[src/rtl/seq_mult_pkg.sv]
`default_nettype none
// ============================================================================
// Module      : seq_mult_pkg
// Description : Shared types and helpers for the radix-2 shift-add
//               sequential multiplier (state encoding, operand magnitude).
// Revision    : 1.0 - initial release
// ============================================================================
package seq_mult_pkg;

    // Default operand width; the product is twice this wide.
    localparam int unsigned DEFAULT_WIDTH = 16;

    // Working width of the magnitude helper. Operands are zero-extended to
    // this width before use, so any WIDTH up to MAG_MAX_W/2 is supported.
    localparam int unsigned MAG_MAX_W = 64;

    // Controller states, explicit 2-bit encoding.
    typedef enum logic [1:0] {
        ST_IDLE = 2'd0,
        ST_ITER = 2'd1,
        ST_FIX  = 2'd2,
        ST_DONE = 2'd3
    } state_e;

    // Two's-complement magnitude of a zero-extended operand. When is_neg is
    // set the value is negated over the full working width; the low WIDTH
    // bits of the result are then the operand's magnitude. The most negative
    // operand maps to 2^(WIDTH-1), which still fits in WIDTH unsigned bits.
    function automatic logic [MAG_MAX_W-1:0] magnitude(
        input logic [MAG_MAX_W-1:0] value,
        input logic                 is_neg
    );
        magnitude = is_neg ? ((~value) + 64'd1) : value;
    endfunction

endpackage : seq_mult_pkg
`default_nettype wire

[src/rtl/seq_mult_datapath.sv]
`default_nettype none
// ============================================================================
// Module      : seq_mult_datapath
// Description : Shift-add datapath: multiplicand/multiplier shift registers,
//               accumulator and sign-fix negation, driven by load/step
//               strobes from the controller.
// Revision    : 1.0 - initial release
// ============================================================================
module seq_mult_datapath
    import seq_mult_pkg::*;
#(
    parameter int WIDTH = DEFAULT_WIDTH
) (
    input  logic                 clk,
    input  logic                 rst,
    input  logic                 i_load,
    input  logic                 i_step,
    input  logic                 i_signed_mode,
    input  logic [WIDTH-1:0]     i_multiplicand,
    input  logic [WIDTH-1:0]     i_multiplier,
    output logic                 o_mplr_zero,
    output logic [2*WIDTH-1:0]   o_result
);

    localparam int PW = 2 * WIDTH;

    logic [PW-1:0]        mcand_q, mcand_d;
    logic [WIDTH-1:0]     mplr_q,  mplr_d;
    logic [PW-1:0]        acc_q,   acc_d;
    logic                 neg_q,   neg_d;

    logic [MAG_MAX_W-1:0]       mag_a_full, mag_b_full;
    logic [MAG_MAX_W-WIDTH-1:0] mag_a_unused, mag_b_unused;
    logic [WIDTH-1:0]           mag_a, mag_b;

    // Operand magnitudes; raw values pass through in unsigned mode.
    always_comb begin
        mag_a_full = magnitude(MAG_MAX_W'(i_multiplicand),
                               i_signed_mode & i_multiplicand[WIDTH-1]);
        mag_b_full = magnitude(MAG_MAX_W'(i_multiplier),
                               i_signed_mode & i_multiplier[WIDTH-1]);
        {mag_a_unused, mag_a} = mag_a_full;
        {mag_b_unused, mag_b} = mag_b_full;
    end

    // Next-state of the shift registers and accumulator.
    always_comb begin
        mcand_d = mcand_q;
        mplr_d  = mplr_q;
        acc_d   = acc_q;
        neg_d   = neg_q;
        if (i_load) begin
            mcand_d = PW'(mag_a);
            mplr_d  = mag_b;
            acc_d   = '0;
            neg_d   = i_signed_mode & (i_multiplicand[WIDTH-1] ^ i_multiplier[WIDTH-1]);
        end else if (i_step) begin
            acc_d   = acc_q + (mplr_q[0] ? mcand_q : '0);
            mcand_d = mcand_q << 1;
            mplr_d  = mplr_q >> 1;
        end
    end

    // Datapath registers with synchronous reset.
    always_ff @(posedge clk) begin
        if (rst) begin
            mcand_q <= '0;
            mplr_q  <= '0;
            acc_q   <= '0;
            neg_q   <= 1'b0;
        end else begin
            mcand_q <= mcand_d;
            mplr_q  <= mplr_d;
            acc_q   <= acc_d;
            neg_q   <= neg_d;
        end
    end

    // Flags that the multiplier will be exhausted after this step's shift,
    // so the controller can terminate early.
    assign o_mplr_zero = (mplr_q[WIDTH-1:1] == '0);

    // Sign-corrected accumulator, modulo 2^(2*WIDTH).
    assign o_result = neg_q ? ((~acc_q) + PW'(1)) : acc_q;

endmodule : seq_mult_datapath
`default_nettype wire

[src/rtl/seq_mult_unit.sv]
`default_nettype none
// ============================================================================
// Module      : seq_mult_unit
// Description : Radix-2 shift-add sequential multiplier with signed/unsigned
//               mode, start/ready/busy/done handshake and optional early
//               termination. Holds the product until the next operation.
// Revision    : 1.0 - initial release
// ============================================================================
module seq_mult_unit
    import seq_mult_pkg::*;
#(
    parameter int WIDTH      = DEFAULT_WIDTH,
    parameter int EARLY_TERM = 1
) (
    input  logic                 clk,
    input  logic                 reset,
    input  logic                 start,
    input  logic                 signed_mode,
    input  logic [WIDTH-1:0]     multiplicand,
    input  logic [WIDTH-1:0]     multiplier,
    output logic                 ready,
    output logic                 busy,
    output logic                 done,
    output logic [2*WIDTH-1:0]   product
);

    // Iteration counter width is derived from WIDTH and never overridden.
    localparam int              CNT_W    = $clog2(WIDTH + 1);
    localparam logic [CNT_W-1:0] LAST_CNT = CNT_W'(WIDTH - 1);
    localparam logic            EARLY_EN = (EARLY_TERM != 0);

    state_e               state_q,   state_d;
    logic [CNT_W-1:0]     count_q,   count_d;
    logic [2*WIDTH-1:0]   product_q, product_d;
    logic                 ready_q,   ready_d;
    logic                 busy_q,    busy_d;
    logic                 done_q,    done_d;

    logic                 load;
    logic                 step;
    logic                 mplr_zero;
    logic [2*WIDTH-1:0]   result;

    seq_mult_datapath #(
        .WIDTH (WIDTH)
    ) u_datapath (
        .clk            (clk),
        .rst            (reset),
        .i_load         (load),
        .i_step         (step),
        .i_signed_mode  (signed_mode),
        .i_multiplicand (multiplicand),
        .i_multiplier   (multiplier),
        .o_mplr_zero    (mplr_zero),
        .o_result       (result)
    );

    // Controller next-state, datapath strobes and next handshake outputs.
    always_comb begin
        state_d   = state_q;
        count_d   = count_q;
        product_d = product_q;
        load      = 1'b0;
        step      = 1'b0;
        case (state_q)
            ST_IDLE: begin
                if (start) begin
                    load    = 1'b1;
                    count_d = '0;
                    state_d = ST_ITER;
                end
            end
            ST_ITER: begin
                step    = 1'b1;
                count_d = count_q + CNT_W'(1);
                if ((count_q == LAST_CNT) || (EARLY_EN && mplr_zero)) begin
                    state_d = ST_FIX;
                end
            end
            ST_FIX: begin
                product_d = result;
                state_d   = ST_DONE;
            end
            ST_DONE: begin
                state_d = ST_IDLE;
            end
            default: begin
                state_d = ST_IDLE;
            end
        endcase
        // Outputs are registered, so they are decoded from the next state.
        ready_d = (state_d == ST_IDLE);
        busy_d  = (state_d != ST_IDLE);
        done_d  = (state_d == ST_DONE);
    end

    // Controller registers; reset takes priority over a coincident start.
    always_ff @(posedge clk) begin
        if (reset) begin
            state_q   <= ST_IDLE;
            count_q   <= '0;
            product_q <= '0;
            ready_q   <= 1'b1;
            busy_q    <= 1'b0;
            done_q    <= 1'b0;
        end else begin
            state_q   <= state_d;
            count_q   <= count_d;
            product_q <= product_d;
            ready_q   <= ready_d;
            busy_q    <= busy_d;
            done_q    <= done_d;
        end
    end

    assign ready   = ready_q;
    assign busy    = busy_q;
    assign done    = done_q;
    assign product = product_q;

endmodule : seq_mult_unit
`default_nettype wire

[config.mk]
export PLATFORM = asap7
export DESIGN_NAME = seq_mult_unit
export DESIGN_NICKNAME = d
export VERILOG_FILES = /design/src/rtl/seq_mult_pkg.sv /design/src/rtl/seq_mult_datapath.sv /design/src/rtl/seq_mult_unit.sv
export SDC_FILE = /design/constraint.sdc
export NUM_CORES = 1
export LEC_CHECK = 0
export BUFFER_PORTS_ARGS = -buffer_cell BUFx3_ASAP7_75t_R
export CAP_MARGIN = 20
export CELL_PAD_IN_SITES_DETAIL_PLACEMENT = 1
export CELL_PAD_IN_SITES_GLOBAL_PLACEMENT = 1
export CORE_MARGIN = 2.5
export CORE_UTILIZATION = 45
export CORNER = WC
export CTS_BUF_LIST = BUFx16f_ASAP7_75t_R
export DETAILED_ROUTE_END_ITERATION = 6
export GPL_ROUTABILITY_DRIVEN = 0
export GPL_TIMING_DRIVEN = 0
export PLACE_DENSITY = 0.77
export SLEW_MARGIN = 0
export SYNTH_ARGS = -nofsm -noshare
export SYNTH_HDL_FRONTEND = slang
export SYNTH_SLANG_ARGS = --single-unit
[constraint.sdc]
# times in ps, capacitances in fF
create_clock -name clk -period 1950 [get_ports clk]
set_clock_uncertainty 5 [all_clocks]
set_input_delay 292.5 -clock clk [delete_from_list [all_inputs] [get_ports clk]]
set_output_delay 292.5 -clock clk [all_outputs]
set_load 1 [all_outputs]
# Yosys cells after proc, flatten, opt, wreduce, memory -nomap -nowiden

Cells that the tools add are included.

Word-level logic and storage cells: 54
Bits in latches: 0
Input port bits: 36
ROM bits: 0
Output and inout port bits: 35
Register bits: 123
Memories kept: 0
RAM bits: 0

Eq/ne operators: 6
$add $sub $neg: 5
Multiply operators: 0
Div/mod/pow operators: 0
Reduce and logical (&&, ||, !) cells: 9
Muxes and demuxes: 16
Shift operators: 0
Order comparisons: 0
Bitwise logic cells: 7

Operators by type and width:

| kind                                                 | count |
|---|---|
| two-way mux 16 bit                                   | 6 |
| two-way mux 32 bit                                   | 2 |
| adder 16 x 1 -> 16 bit (second input constant)       | 2 |
| adder 32 x 1 -> 32 bit (second input constant)       | 1 |
| adder 32 bit                                         | 1 |
| NOT 16 bit                                           | 2 |
| NOT 32 bit                                           | 1 |
| logical NOT 15 bit                                   | 1 |
| case mux 5 bit (2 select lines)                      | 1 |
| case mux 2 bit (4 select lines)                      | 1 |
| equality test 2 bit (second input constant)          | 3 |
| nonzero test 2 bit                                   | 3 |
| adder 5 x 1 -> 5 bit (second input constant)         | 1 |
| equality test 5 x 4 -> 1 bit (second input constant) | 1 |
| two-way mux 5 bit                                    | 1 |
| logical NOT 2 bit                                    | 2 |
| two-way mux 2 bit                                    | 2 |
| AND 1 bit                                            | 3 |
| two-way mux 1 bit                                    | 3 |
| equality test 2 x 1 -> 1 bit (second input constant) | 1 |
| != test 2 bit (second input constant)                | 1 |
| AND reduction 2 bit                                  | 1 |
| OR reduction 2 bit                                   | 1 |
| logical OR 1 bit                                     | 1 |
| bitwise XOR 1 bit                                    | 1 |

# Depth between registers and ports, before layout

Gate-level depths: netlist of the first run.

Word-level depth: 5
Gate-level depth with buffers: 18
Depth with buffers taken out: 12

# Hierarchy

A second synthesis of the first run with hierarchy kept.

Cells, all modules: 1337
Area total of the unflattened synthesis: 159.491 um2

Modules (own cells, without submodules):

| module            | sequential area each (um2) | cells each | times used | area each (um2) |
|---|---|---|---|---|
| seq_mult_datapath | 23.620                     | 1108       | 1          | 131.366 |
| seq_mult_unit     | 12.247                     | 229        | 1          | 28.125 |

# Worst setup path before layout of the first run

Ideal clock, no wire load.

Kind: reg2reg
Start point: reg u_datapath.mplr_q[0]
End point: reg u_datapath.acc_q[16]
Data arrival time: 917.9 ps
Buffers on the path: 6
Library setup time: 28.1 ps
Stages on the path, launching flop included: 19
Period minus slack after synthesis: 951.0 ps
Setup slack: 999.0 ps
Required time: 1916.9 ps
Cells stage by stage: DFFHQNx1 > BUFx2 > BUFx2 > BUFx2 > BUFx2 > BUFx2 > BUFx2 > OR2x2 > FAx1 > INVx1 > OR4x1 > OA21x2 > AO32x1 > AO211x2 > AO21x1 > OA211x2 > OR3x1 > XNOR2x2 > AND2x2

Longest elaborated chain between the ends: 2

RTL lines:

| what                     | line                    | RTL |
|---|---|---|
| start: declaration       | seq_mult_datapath.sv:28 | `logic [WIDTH-1:0] mplr_q, mplr_d;` |
| start signal: assignment | seq_mult_datapath.sv:73 | `mplr_q <= mplr_d;` |
| two-way mux 32 bit       | seq_mult_datapath.sv:58 | `acc_d = acc_q + (mplr_q[0] ? mcand_q : '0);` |
| adder 32 bit             | seq_mult_datapath.sv:58 |  |
| end signal: assignment   | seq_mult_datapath.sv:69 | `acc_q <= '0;` |
| end signal: assignment   | seq_mult_datapath.sv:74 | `acc_q <= acc_d;` |
| end: declaration         | seq_mult_datapath.sv:29 | `logic [PW-1:0] acc_q, acc_d;` |

Every way passes these cells.
A chain may end at the register's enable or synchronous reset.

# Worst setup path in the final report of the first run

Start point: reg u_datapath.mplr_q[0]
End point: reg u_datapath.acc_q[26]

The elaborated chain is that of the path after synthesis.

==> flow_summary_export.csv, run 1 <==
group,metric,value,unit
status,status,"complete, no violations",
synth,avgSynthCellArea,0.118,µm²
sta,finalMaxSlewViolations,0,
synth,synth.ff_latch_count,123,
job,cap_violations,0,
global_routing,grt-ovfl-total,0,
global_routing,grt_pass1_vias,11500,
clocking,cts_root_buf,"BUFx16f",
global_routing,grt_max_degree,17,
die,chipHeight,23.6,µm
synth,synth-warning-count,1,
detailed_routing,m3_length,2140,µm
die,placeableCoreArea,341,µm²
sta,fin_ws,810,ps
clocking,cts.repair_timing.setup_buffer_count,0,
worst_setup_path,setup.worst_path.start_class,"flip-flop",
worst_setup_path,critical-path-slowest-cell,"DFFHQNx1",
worst_setup_path,critPathMostFrequentCell,"BUFx2",
finish,layout.cell_area.non_filler,174,µm²
clocking,cts_resized,0,
synth,synth.lib_cells_used.distinct,48,
worst_setup_path,critical_path_required,2019,ps
global_routing,grt_usage,9.17,%
worst_setup_path,crit_chain,"BUFx2 -> BUFx2 -> BUFx2 -> BUFx2 -> BUFx2 -> BUFx2 -> OR2x2 -> FAx1 -> INVx1 -> AO21x1 -> AO221x1 -> AO32x1 -> AO211x2 -> OA31x2 -> AND2x2 -> XNOR2x2 -> OA211x2 -> OR2x2",
clocking,worstSkewPairLatency,85,ps
power,vdd_ir_drop_max,0.000839,V
detailed_routing,per_cell_routed_wire_length,2.78,µm
clocking,clkTransAtPathRegs,16,ps
place,place_ws,832,ps
finish,number_of_cells_in_the_finished_layout_apart_from_fillers,1558,
sta,hold_vio_cnt_final,0,
synth,netlist_area,156,µm²
sta,final.period_utilization,58.5,%
synth,netlist_instances,1321,
die,ioPinCount,71,
finish,insertedDiodeCount,0,
place,place.detailed.instances,1526,
sta,max-slew-margin-rel,45.7,%
sta,transition_at_the_pin_with_the_smallest_max_transition_slack,174,ps
power,total_power,0.199,mW
worst_setup_path,path_max_fanout,10,
worst_setup_path,critical-path-max-stage-delay,94,ps
sta,maximum_frequency_from_static_timing_analysis,877,MHz
place,numPortBuffers,69,
detailed_routing,postRouteWirelength,4320,µm
die,initial_core_util,45.8,%
die,design.die.area,558,µm²
sta,fin_setup_tns,0,ps
clocking,cts_tree,"built",
detailed_routing,drtAntennaViolNets,0,
clocking,number_of_buffers_added_by_the_clock_tree_synthesis_step,17,
worst_setup_path,timing.critical_path.arrival,1209,ps
synth,ys.flop_type,"DFFHQNx1",
die,floorplan.die.width,23.6,µm
detailed_routing,wirelength_m2,1690,µm
power,leakagePower,2510,nW
clocking,clk_path_buf_depth,2,
clocking,cts.hold.buffers_added,0,
place,placed_area,166,µm²
detailed_routing,via_count,12500,
clocking,h_tree_depth,4,
finish,syn2layout_area_growth,11.3,%
detailed_routing,routed_via_density,8.03,
die,rows,68,
min_path,holdCritPathClass,"flip-flop to flip-flop",
synth,synth-async-reset-ratio,0,%
worst_setup_path,endpoint_kind,"flip-flop",
finish,finalNetCount,1446,
synth,number_of_nets_in_the_synthesized_netlist,1358,
detailed_routing,detail_route.iter0.violations,261,
finish,layout-drive-gt1-share,46.4,%
power,pwr_density_cell,1140,nW/µm²
sta,layout_min_cycle_time,1140,ps
detailed_routing,drcViolationCount,0,
worst_setup_path,setup.worst_path.class,"flip-flop to flip-flop",
detailed_routing,first_pass_iters,4,
finish,fillCellCount,2433,
place,dp_hpwl,3340,µm
synth,yosysSeqAreaShare,23.0,%
sta,setup_viol,0,
sta,rsz0062_at_grt,"no",
detailed_routing,route.m4.wl,437,µm
global_routing,grt_pass1_wl,6450,µm
clocking,cts.sink_count,123,
placed cells by master, fill, tap and decap left out, drive strengths merged, types with 5 or more instances in the layout:
master,instances
BUF,264
DFFHQN,123
INV,115
AO21,109
XNOR2,108
OR3,101
OA21,78
NOR2,63
OA211,62
AND3,58
OR2,45
AND2,43
OR4,35
AOI21,27
AO221,27
MAJ,27
OAI21,26
NAND2,25
AND4,13
AO22,12
AO211,8
OR5,8
AOI211,7
AO32,7
AND5,5
cell usage after synthesis, drive strengths merged (3+ instances only):
library cell  number  area, µm²
AO221             27       3.94
AND4              13       1.34
AND5               5       1.11
AOI211             7       1.22
OAI21             26       3.03
AO33               3      0.437
OA211             62       7.23
MAJ               27       3.54
XOR2               3      0.481
OR3              101       8.84
NAND2             25       2.19
OA21              78       7.96
AND2              43       3.88
AND3              58       5.21
AO21             109       9.54
INV              104       4.55
OR5                8      0.933
AO32               7      0.816
NOR2              63       5.51
OA22               3      0.437
DFFHQN           123       35.9
BUF              174       13.4
XNOR2            108       17.4
OR4               35       3.57
OR2               45       3.97
OA221              3      0.700
AOI21             27       3.15
AO211              8       1.87
AO22              12       1.57
logic make-up after synthesis:
kind of cell	after synthesis	synth area share (%)
adder cells (fa/ha/maj)	28	2.40
AO/OA/AOI/OAI	381	27.9
AND/OR/NAND/NOR	400	23.8
flip-flops	123	23.0
buffers and inverters	278	11.5
XOR/XNOR	111	11.5
critical path: cells and delay by family, from the launching register on:
kind	cells	cell delay (ps)
simple gates	3	125
buf+inv	7	498
fa+ha+maj	1	26
compound gates	6	310
xor+xnor	1	60
flops	1	94
flip-flops by register name, summed over array words and instances, names as in the netlist:
name                flops
busy                    1
product                32
u_datapath.acc_q       32
ready                   1
done                    1
u_datapath.neg_q        1
count_q                 5
u_datapath.mcand_q     32
state_q                 2
u_datapath.mplr_q      16
report_power, final:
part           switching, mW  leakage (nW)  total, mW  internal, mW
clock network         0.0309           162     0.0905        0.0594
registers            0.00194           323     0.0654        0.0631
logic                 0.0222          2020     0.0429        0.0186
total                 0.0551          2510      0.199         0.141
through the flow:
stage	util, %	hold WS [ps]
6_report	51.0	99.6
5_1_grt	51.0	106
4_1_cts	51.0	100
3_5_place_dp	48.7	99.3
3_3_place_gp	48.7	100
2_1_floorplan	-	93.6
final cells by class:
class | instances | area, µm² | area share, %
multi-input cells | 920 | 102 | 58.9
flip-flops and latches | 123 | 35.9 | 20.6
plain buffers | 174 | 13.4 | 7.72
clock buffers | 21 | 6.74 | 3.87
repair buffers | 69 | 6.04 | 3.47
inverters | 104 | 4.55 | 2.62
well taps | 136 | 3.97 | 2.28
clock inverters | 11 | 0.889 | 0.512
routing by layer:
layer | up-vias | share of wire (%) | global-route usage, %
M1 | 4755 | - | -
M7 | - | 0 | 0
M2 | 7056 | 39 | 20.9
M5 | 0 | 1.3 | 1.50
M6 | 0 | 0 | 0
M4 | 66 | 10 | 2.57
M3 | 641 | 49 | 19.2
worst paths after layout:
path | from | to | slack [ps] | depth (start not counted)
setup / recovery | u_datapath.mplr_q[0] | u_datapath.acc_q[26] | 810 | 18
hold / removal | u_datapath.mplr_q[10] | u_datapath.mplr_q[10] | 100 | 2
setup reg to reg | u_datapath.mplr_q[0] | u_datapath.acc_q[26] | 810 | 18
hold reg to reg | u_datapath.mplr_q[10] | u_datapath.mplr_q[10] | 100 | 2
Note: power is estimated with default switching activity, not from simulation.
==> run 2: changes to the inputs <==
clock period = 1130 ps   (was 1950 ps; I/O delays follow)
==> run 2 against run 1 <==
  * Combinational power rose by 69%
  * Via count up 0.31%
  * Critical path depth fell by 1
  * Sequential cell count unchanged
  * Critical path type unchanged
==> flow_summary_export.csv, run 2 (synthesized netlist as in run 1, its figures left out) <==
group,metric,value,unit
power,intPower,0.244,mW
detailed_routing,drcViolationCount,0,
detailed_routing,routed_via_density,8.06,
sta,worst_hold_slack,98.6,ps
worst_setup_path,setup.worst_path.start_class,"flip-flop",
finish,layout-drive-gt1-share,46.4,%
power,total_power,0.341,mW
finish,layout.cell_area.non_filler,174,µm²
job,cap_violations,0,
detailed_routing,first_pass_iters,4,
finish,utilization,51.0,%
clocking,cts_tree,"built",
detailed_routing,m3_length,2130,µm
power,clock_share_of_power,45.7,%
detailed_routing,wirelength_m2,1700,µm
clocking,cts_root_buf,"BUFx16f",
place,numPortBuffers,69,
sta,layout_min_cycle_time,1075,ps
power,leakagePower,2510,nW
clocking,clkTransAtPathRegs,16,ps
detailed_routing,postRouteWirelength,4310,µm
sta,fin_setup_tns,0,ps
detailed_routing,per_cell_routed_wire_length,2.77,µm
sta,hold_vio_cnt_final,0,
power,net-switching-power,0.0950,mW
sta,finalMaxSlewViolations,0,
sta,setup_viol,0,
finish,fillCellCount,2431,
clocking,worstSkewPairLatency,85,ps
die,chipHeight,23.6,µm
clocking,cts.sink_count,123,
worst_setup_path,critical_path_required,1199,ps
sta,fin_ws,55.4,ps
die,ioPinCount,71,
power,pwr_density_cell,1960,nW/µm²
clocking,number_of_buffers_added_by_the_clock_tree_synthesis_step,17,
sta,max-slew-margin-rel,44.7,%
sta,final.period_utilization,95.1,%
clocking,cts.repair_timing.setup_buffer_count,0,
clocking,clk_path_buf_depth,2,
die,initial_core_util,45.8,%
global_routing,grt_usage,9.17,%
power,power.share.sequential,33.0,%
sta,rsz0062_at_grt,"no",
worst_setup_path,timing.critical_path.arrival,1144,ps
finish,syn2layout_area_growth,11.2,%
place,dp_hpwl,3340,µm
status,status,"complete, no violations",
finish,mostFrequentLayoutCells,"BUFx2, DFFHQNx1, AO21x1",
detailed_routing,via_count,12600,
die,placeableCoreArea,341,µm²
global_routing,grt_pass1_vias,11500,
clocking,h_tree_depth,4,
place,place.detailed.instances,1526,
finish,finalNetCount,1445,
detailed_routing,detail_route.iter0.violations,274,
worst_setup_path,r2r_setup_slack,55,ps
finish,number_of_cells_in_the_finished_layout_apart_from_fillers,1557,
finish,insertedDiodeCount,0,
finish,final_common_cell,"BUFx2",
sta,transition_at_the_pin_with_the_smallest_max_transition_slack,177,ps
power,vdd_ir_drop_max,0.00145,V
min_path,holdCritPathClass,"flip-flop to flip-flop",
die,design.die.area,558,µm²
worst_setup_path,path_max_fanout,19,
sta,maximum_frequency_from_static_timing_analysis,931,MHz
worst_setup_path,setup.worst_path.class,"flip-flop to flip-flop",
detailed_routing,route.m4.wl,435,µm
global_routing,grt_pass1_wl,6450,µm
detailed_routing,drtAntennaViolNets,0,
die,rows,68,
die,floorplan.die.width,23.6,µm
power,swShare,27.8,%
global_routing,grt_max_degree,17,
power,combinationalPowerShare,21.2,%
place,place_ws,11.9,ps
global_routing,grt-ovfl-total,0,
place,placed_area,166,µm²
worst_setup_path,endpoint_kind,"flip-flop",
## run 2: repair_timing
action	CTS	global route
endpoints found under the setup margin	0	6
hold buffers	0	0
endpoints found under the hold margin	0	0
resized for setup	0	1
## run 2: path summary, 6_finish.rpt
kind,startpoint,endpoint,depth (start not counted)
setup / recovery,u_datapath.mplr_q[0],u_datapath.acc_q[26],17
hold / removal,u_datapath.mplr_q[10],u_datapath.mplr_q[10],2
setup reg to reg,u_datapath.mplr_q[0],u_datapath.acc_q[26],17
hold reg to reg,u_datapath.mplr_q[10],u_datapath.mplr_q[10],2
## run 2: layout make-up
class                      count  area [µm²]  share of cell area, %
sequential                   123        35.9                   20.6
tap                          136        3.97                   2.28
multi-input combinational    920         102                   58.9
inverter                     104        4.55                   2.62
clock inverter                11       0.889                  0.512
clock buffer                  21        6.74                   3.88
buffer                       173        13.4                   7.68
timing repair buffer          69        6.04                   3.47
## run 2: power groups by stage
stage	Clock (mW)	Combinational, mW	Sequential (mW)
detailed placement	0	0.0722	0.115
global placement	0	0.0717	0.115
finish	0.156	0.0725	0.113
CTS	0.158	0.0724	0.113
global route	0.162	0.0754	0.113
floorplan	0	0.0577	0.115
## run 2: worst max-delay path: stages (launching register included)
cell      delay, ps
DFFHQNx1         94
BUFx2            93
BUFx2            86
BUFx2            71
BUFx2            76
BUFx3            69
OR2x2            45
FAx1             26
INVx1            41
OA21x2           42
OA21x2           34
AO32x1           58
AO211x2          70
OA31x2           53
AND2x2           35
XNOR2x2          60
OA211x2          50
OR2x2            38
## run 2: metal layers
| layer | up-vias | track usage [%] | part of all wire, % |
|---|---|---|---|
| M7 | - | 0 | 0 |
| M2 | 7053 | 20.9 | 39 |
| M3 | 686 | 19.2 | 49 |
| M1 | 4753 | - | - |
| M5 | 0 | 1.50 | 1.3 |
| M4 | 65 | 2.57 | 10 |
| M6 | 0 | 0 | 0 |
==> run 3: changes to the inputs <==
CORE_MARGIN = 1   (was 2.5)
==> run 3 against run 2 <==
  * Setup slack worse by 24 ps
  * Count of clock-buffer cells in the layout down 1
  * First-iteration DRC count down 4.7%
  * Non-clock buffer count unchanged
  * Critical path type unchanged
  * Critical endpoint unchanged
==> flow_summary_export.csv, run 3 (synthesized netlist as in run 1, its figures left out) <==
group,metric,value,unit
worst_setup_path,critical-path-max-stage-delay,104,ps
sta,transition_at_the_pin_with_the_smallest_max_transition_slack,178,ps
global_routing,grt_max_degree,20,
finish,final_common_cell,"BUFx2",
sta,max-slew-margin-rel,44.4,%
detailed_routing,drtAntennaViolNets,0,
sta,hold_vio_cnt_final,0,
global_routing,grt_pass1_vias,11600,
detailed_routing,detail_route.iter0.violations,261,
detailed_routing,via_count,12500,
clocking,cts_tree,"built",
clocking,clk_path_buf_depth,2,
sta,finalMaxSlewViolations,0,
sta,rsz0062_at_grt,"no",
die,ioPinCount,71,
worst_setup_path,timing.critical_path.arrival,1169,ps
global_routing,grt-ovfl-total,0,
detailed_routing,wirelength_m2,1660,µm
die,chipHeight,20.6,µm
finish,mostFrequentLayoutCells,"BUFx2, DFFHQNx1, AO21x1",
worst_setup_path,endpoint_kind,"flip-flop",
sta,fin_ws,31.2,ps
detailed_routing,postRouteWirelength,4210,µm
die,design.die.area,426,µm²
worst_setup_path,path_max_fanout,19,
finish,layout-drive-gt1-share,46.4,%
clocking,h_tree_depth,4,
place,place_ws,8.98,ps
finish,finalNetCount,1445,
worst_setup_path,worstPathBufferInverterCount,6,
clocking,cts.hold.buffers_added,0,
power,pwr_density_cell,1920,nW/µm²
worst_setup_path,critPathLaunch,"u_datapath.mplr_q[0]",
detailed_routing,per_cell_routed_wire_length,2.70,µm
worst_setup_path,path_length_in_cells_of_the_critical_path,17,
clocking,clkTransAtPathRegs,16,ps
detailed_routing,routed_via_density,8.01,
worst_setup_path,rr_endpoint,"u_datapath.acc_q[26]",
finish,syn2layout_area_growth,11.0,%
power,vdd_ir_drop_max,0.00150,V
finish,utilization,50.8,%
sta,maximum_frequency_from_static_timing_analysis,910,MHz
worst_setup_path,critical_path_required,1200,ps
worst_setup_path,ff2ff_path_depth,17,
worst_setup_path,r2r_setup_slack,31,ps
worst_setup_path,crit_chain,"BUFx2 -> BUFx2 -> BUFx2 -> BUFx2 -> BUFx2 -> OR2x2 -> FAx1 -> INVx1 -> AO21x1 -> AO221x1 -> AO32x1 -> AO211x2 -> OA31x2 -> AND2x2 -> XNOR2x2 -> OA211x2 -> OR2x2",
die,rows,68,
job,cap_violations,0,
worst_setup_path,critical-path-slowest-cell,"BUFx2",
worst_setup_path,setup.worst_path.class,"flip-flop to flip-flop",
sta,final.period_utilization,97.2,%
die,initial_core_util,45.8,%
place,numPortBuffers,69,
worst_setup_path,setup.worst_path.start_class,"flip-flop",
sta,fin_setup_tns,0,ps
worst_setup_path,critical_path.reg2reg.startpoint,"u_datapath.mplr_q[0]",
global_routing,grt_pass1_wl,6330,µm
detailed_routing,drcViolationCount,0,
worst_setup_path,worst_path_dominant_cell_family,"buffers and inverters",
sta,layout_min_cycle_time,1099,ps
clocking,worstSkewPairLatency,86,ps
power,total_power,0.333,mW
status,status,"complete, no violations",
worst_setup_path,critPathCapture,"u_datapath.acc_q[26]",
min_path,holdCritPathClass,"flip-flop to flip-flop",
sta,setup_viol,0,
place,dp_hpwl,3190,µm
detailed_routing,first_pass_iters,4,
detailed_routing,m3_length,2120,µm
power,leakagePower,2500,nW
worst_setup_path,critPathMostFrequentCell,"BUFx2",
die,floorplan.die.width,20.6,µm
clocking,number_of_buffers_added_by_the_clock_tree_synthesis_step,17,
die,placeableCoreArea,341,µm²
clocking,cts_root_buf,"BUFx16f",
finish,insertedDiodeCount,0,
detailed_routing,route.m4.wl,377,µm
global_routing,grt_usage,11.8,%
clocking,cts.sink_count,123,
==> run 3: repair_timing <==
action / in CTS / in global routing
gates resized for setup: 0 / 0
endpoints found under the setup margin: 1 / 0
setup buffers: 0 / 0
==> run 3: worst reg2reg max path, stage by stage (launching register included) <==
cell,delay [ps]
DFFHQNx1,94
BUFx2,74
BUFx2,83
BUFx2,78
BUFx2,74
BUFx2,105
OR2x2,63
FAx1,26
INVx1,42
AO21x1,38
AO221x1,38
AO32x1,60
AO211x2,71
OA31x2,57
AND2x2,37
XNOR2x2,58
OA211x2,49
OR2x2,38
==> run 3: area by class of cell <==
type | instances | area, µm²
plain buffers | 173 | 13.3
fillers | 2377 | 168
well taps | 136 | 3.97
inverters | 104 | 4.55
clock inverters | 12 | 0.787
flip-flops and latches | 123 | 35.9
clock buffers | 20 | 6.42
repair buffers | 69 | 6.04
multi-input cells | 920 | 102
==> run 3: worst min-delay path by stage <==
stage / from / end / cells past startpoint
2_1_floorplan: u_datapath.mplr_q[10] / u_datapath.mplr_q[10] / 2
3_3_place_gp: u_datapath.mplr_q[10] / u_datapath.mplr_q[10] / 2
3_5_place_dp: u_datapath.mplr_q[10] / u_datapath.mplr_q[10] / 2
4_1_cts: u_datapath.mplr_q[10] / u_datapath.mplr_q[10] / 2
5_1_grt: u_datapath.mplr_q[12] / u_datapath.mplr_q[12] / 2
6_report: u_datapath.mplr_q[10] / u_datapath.mplr_q[10] / 2
==> run 3: report_power, final <==
group	internal [mW]	total, mW	switching (mW)
Sequential	0.109	0.113	0.00336
Clock	0.0970	0.148	0.0510
Combinational	0.0321	0.0725	0.0385
Total	0.238	0.333	0.0928
==> run 3: layer usage <==
| metal | GRT usage (%) | part of all wire (%) | up-vias |
|---|---|---|---|
| M7 | 0 | 0 | - |
| M6 | 0 | 0 | 0 |
| M5 | 1.86 | 1.0 | 0 |
| M4 | 2.80 | 9.0 | 47 |
| M3 | 24.8 | 50 | 623 |
| M2 | 27.6 | 40 | 7045 |
| M1 | - | - | 4752 |
==> run 3: per-stage QoR <==
step                hold WS [ps]  instances  instance area, µm²
finish                       101       1557                 173
global route                 105       1557                 173
CTS                          102       1557                 173
detailed placement           100       1526                 166
global placement            99.5       1526                 166
floorplan                   93.6       1321                 156
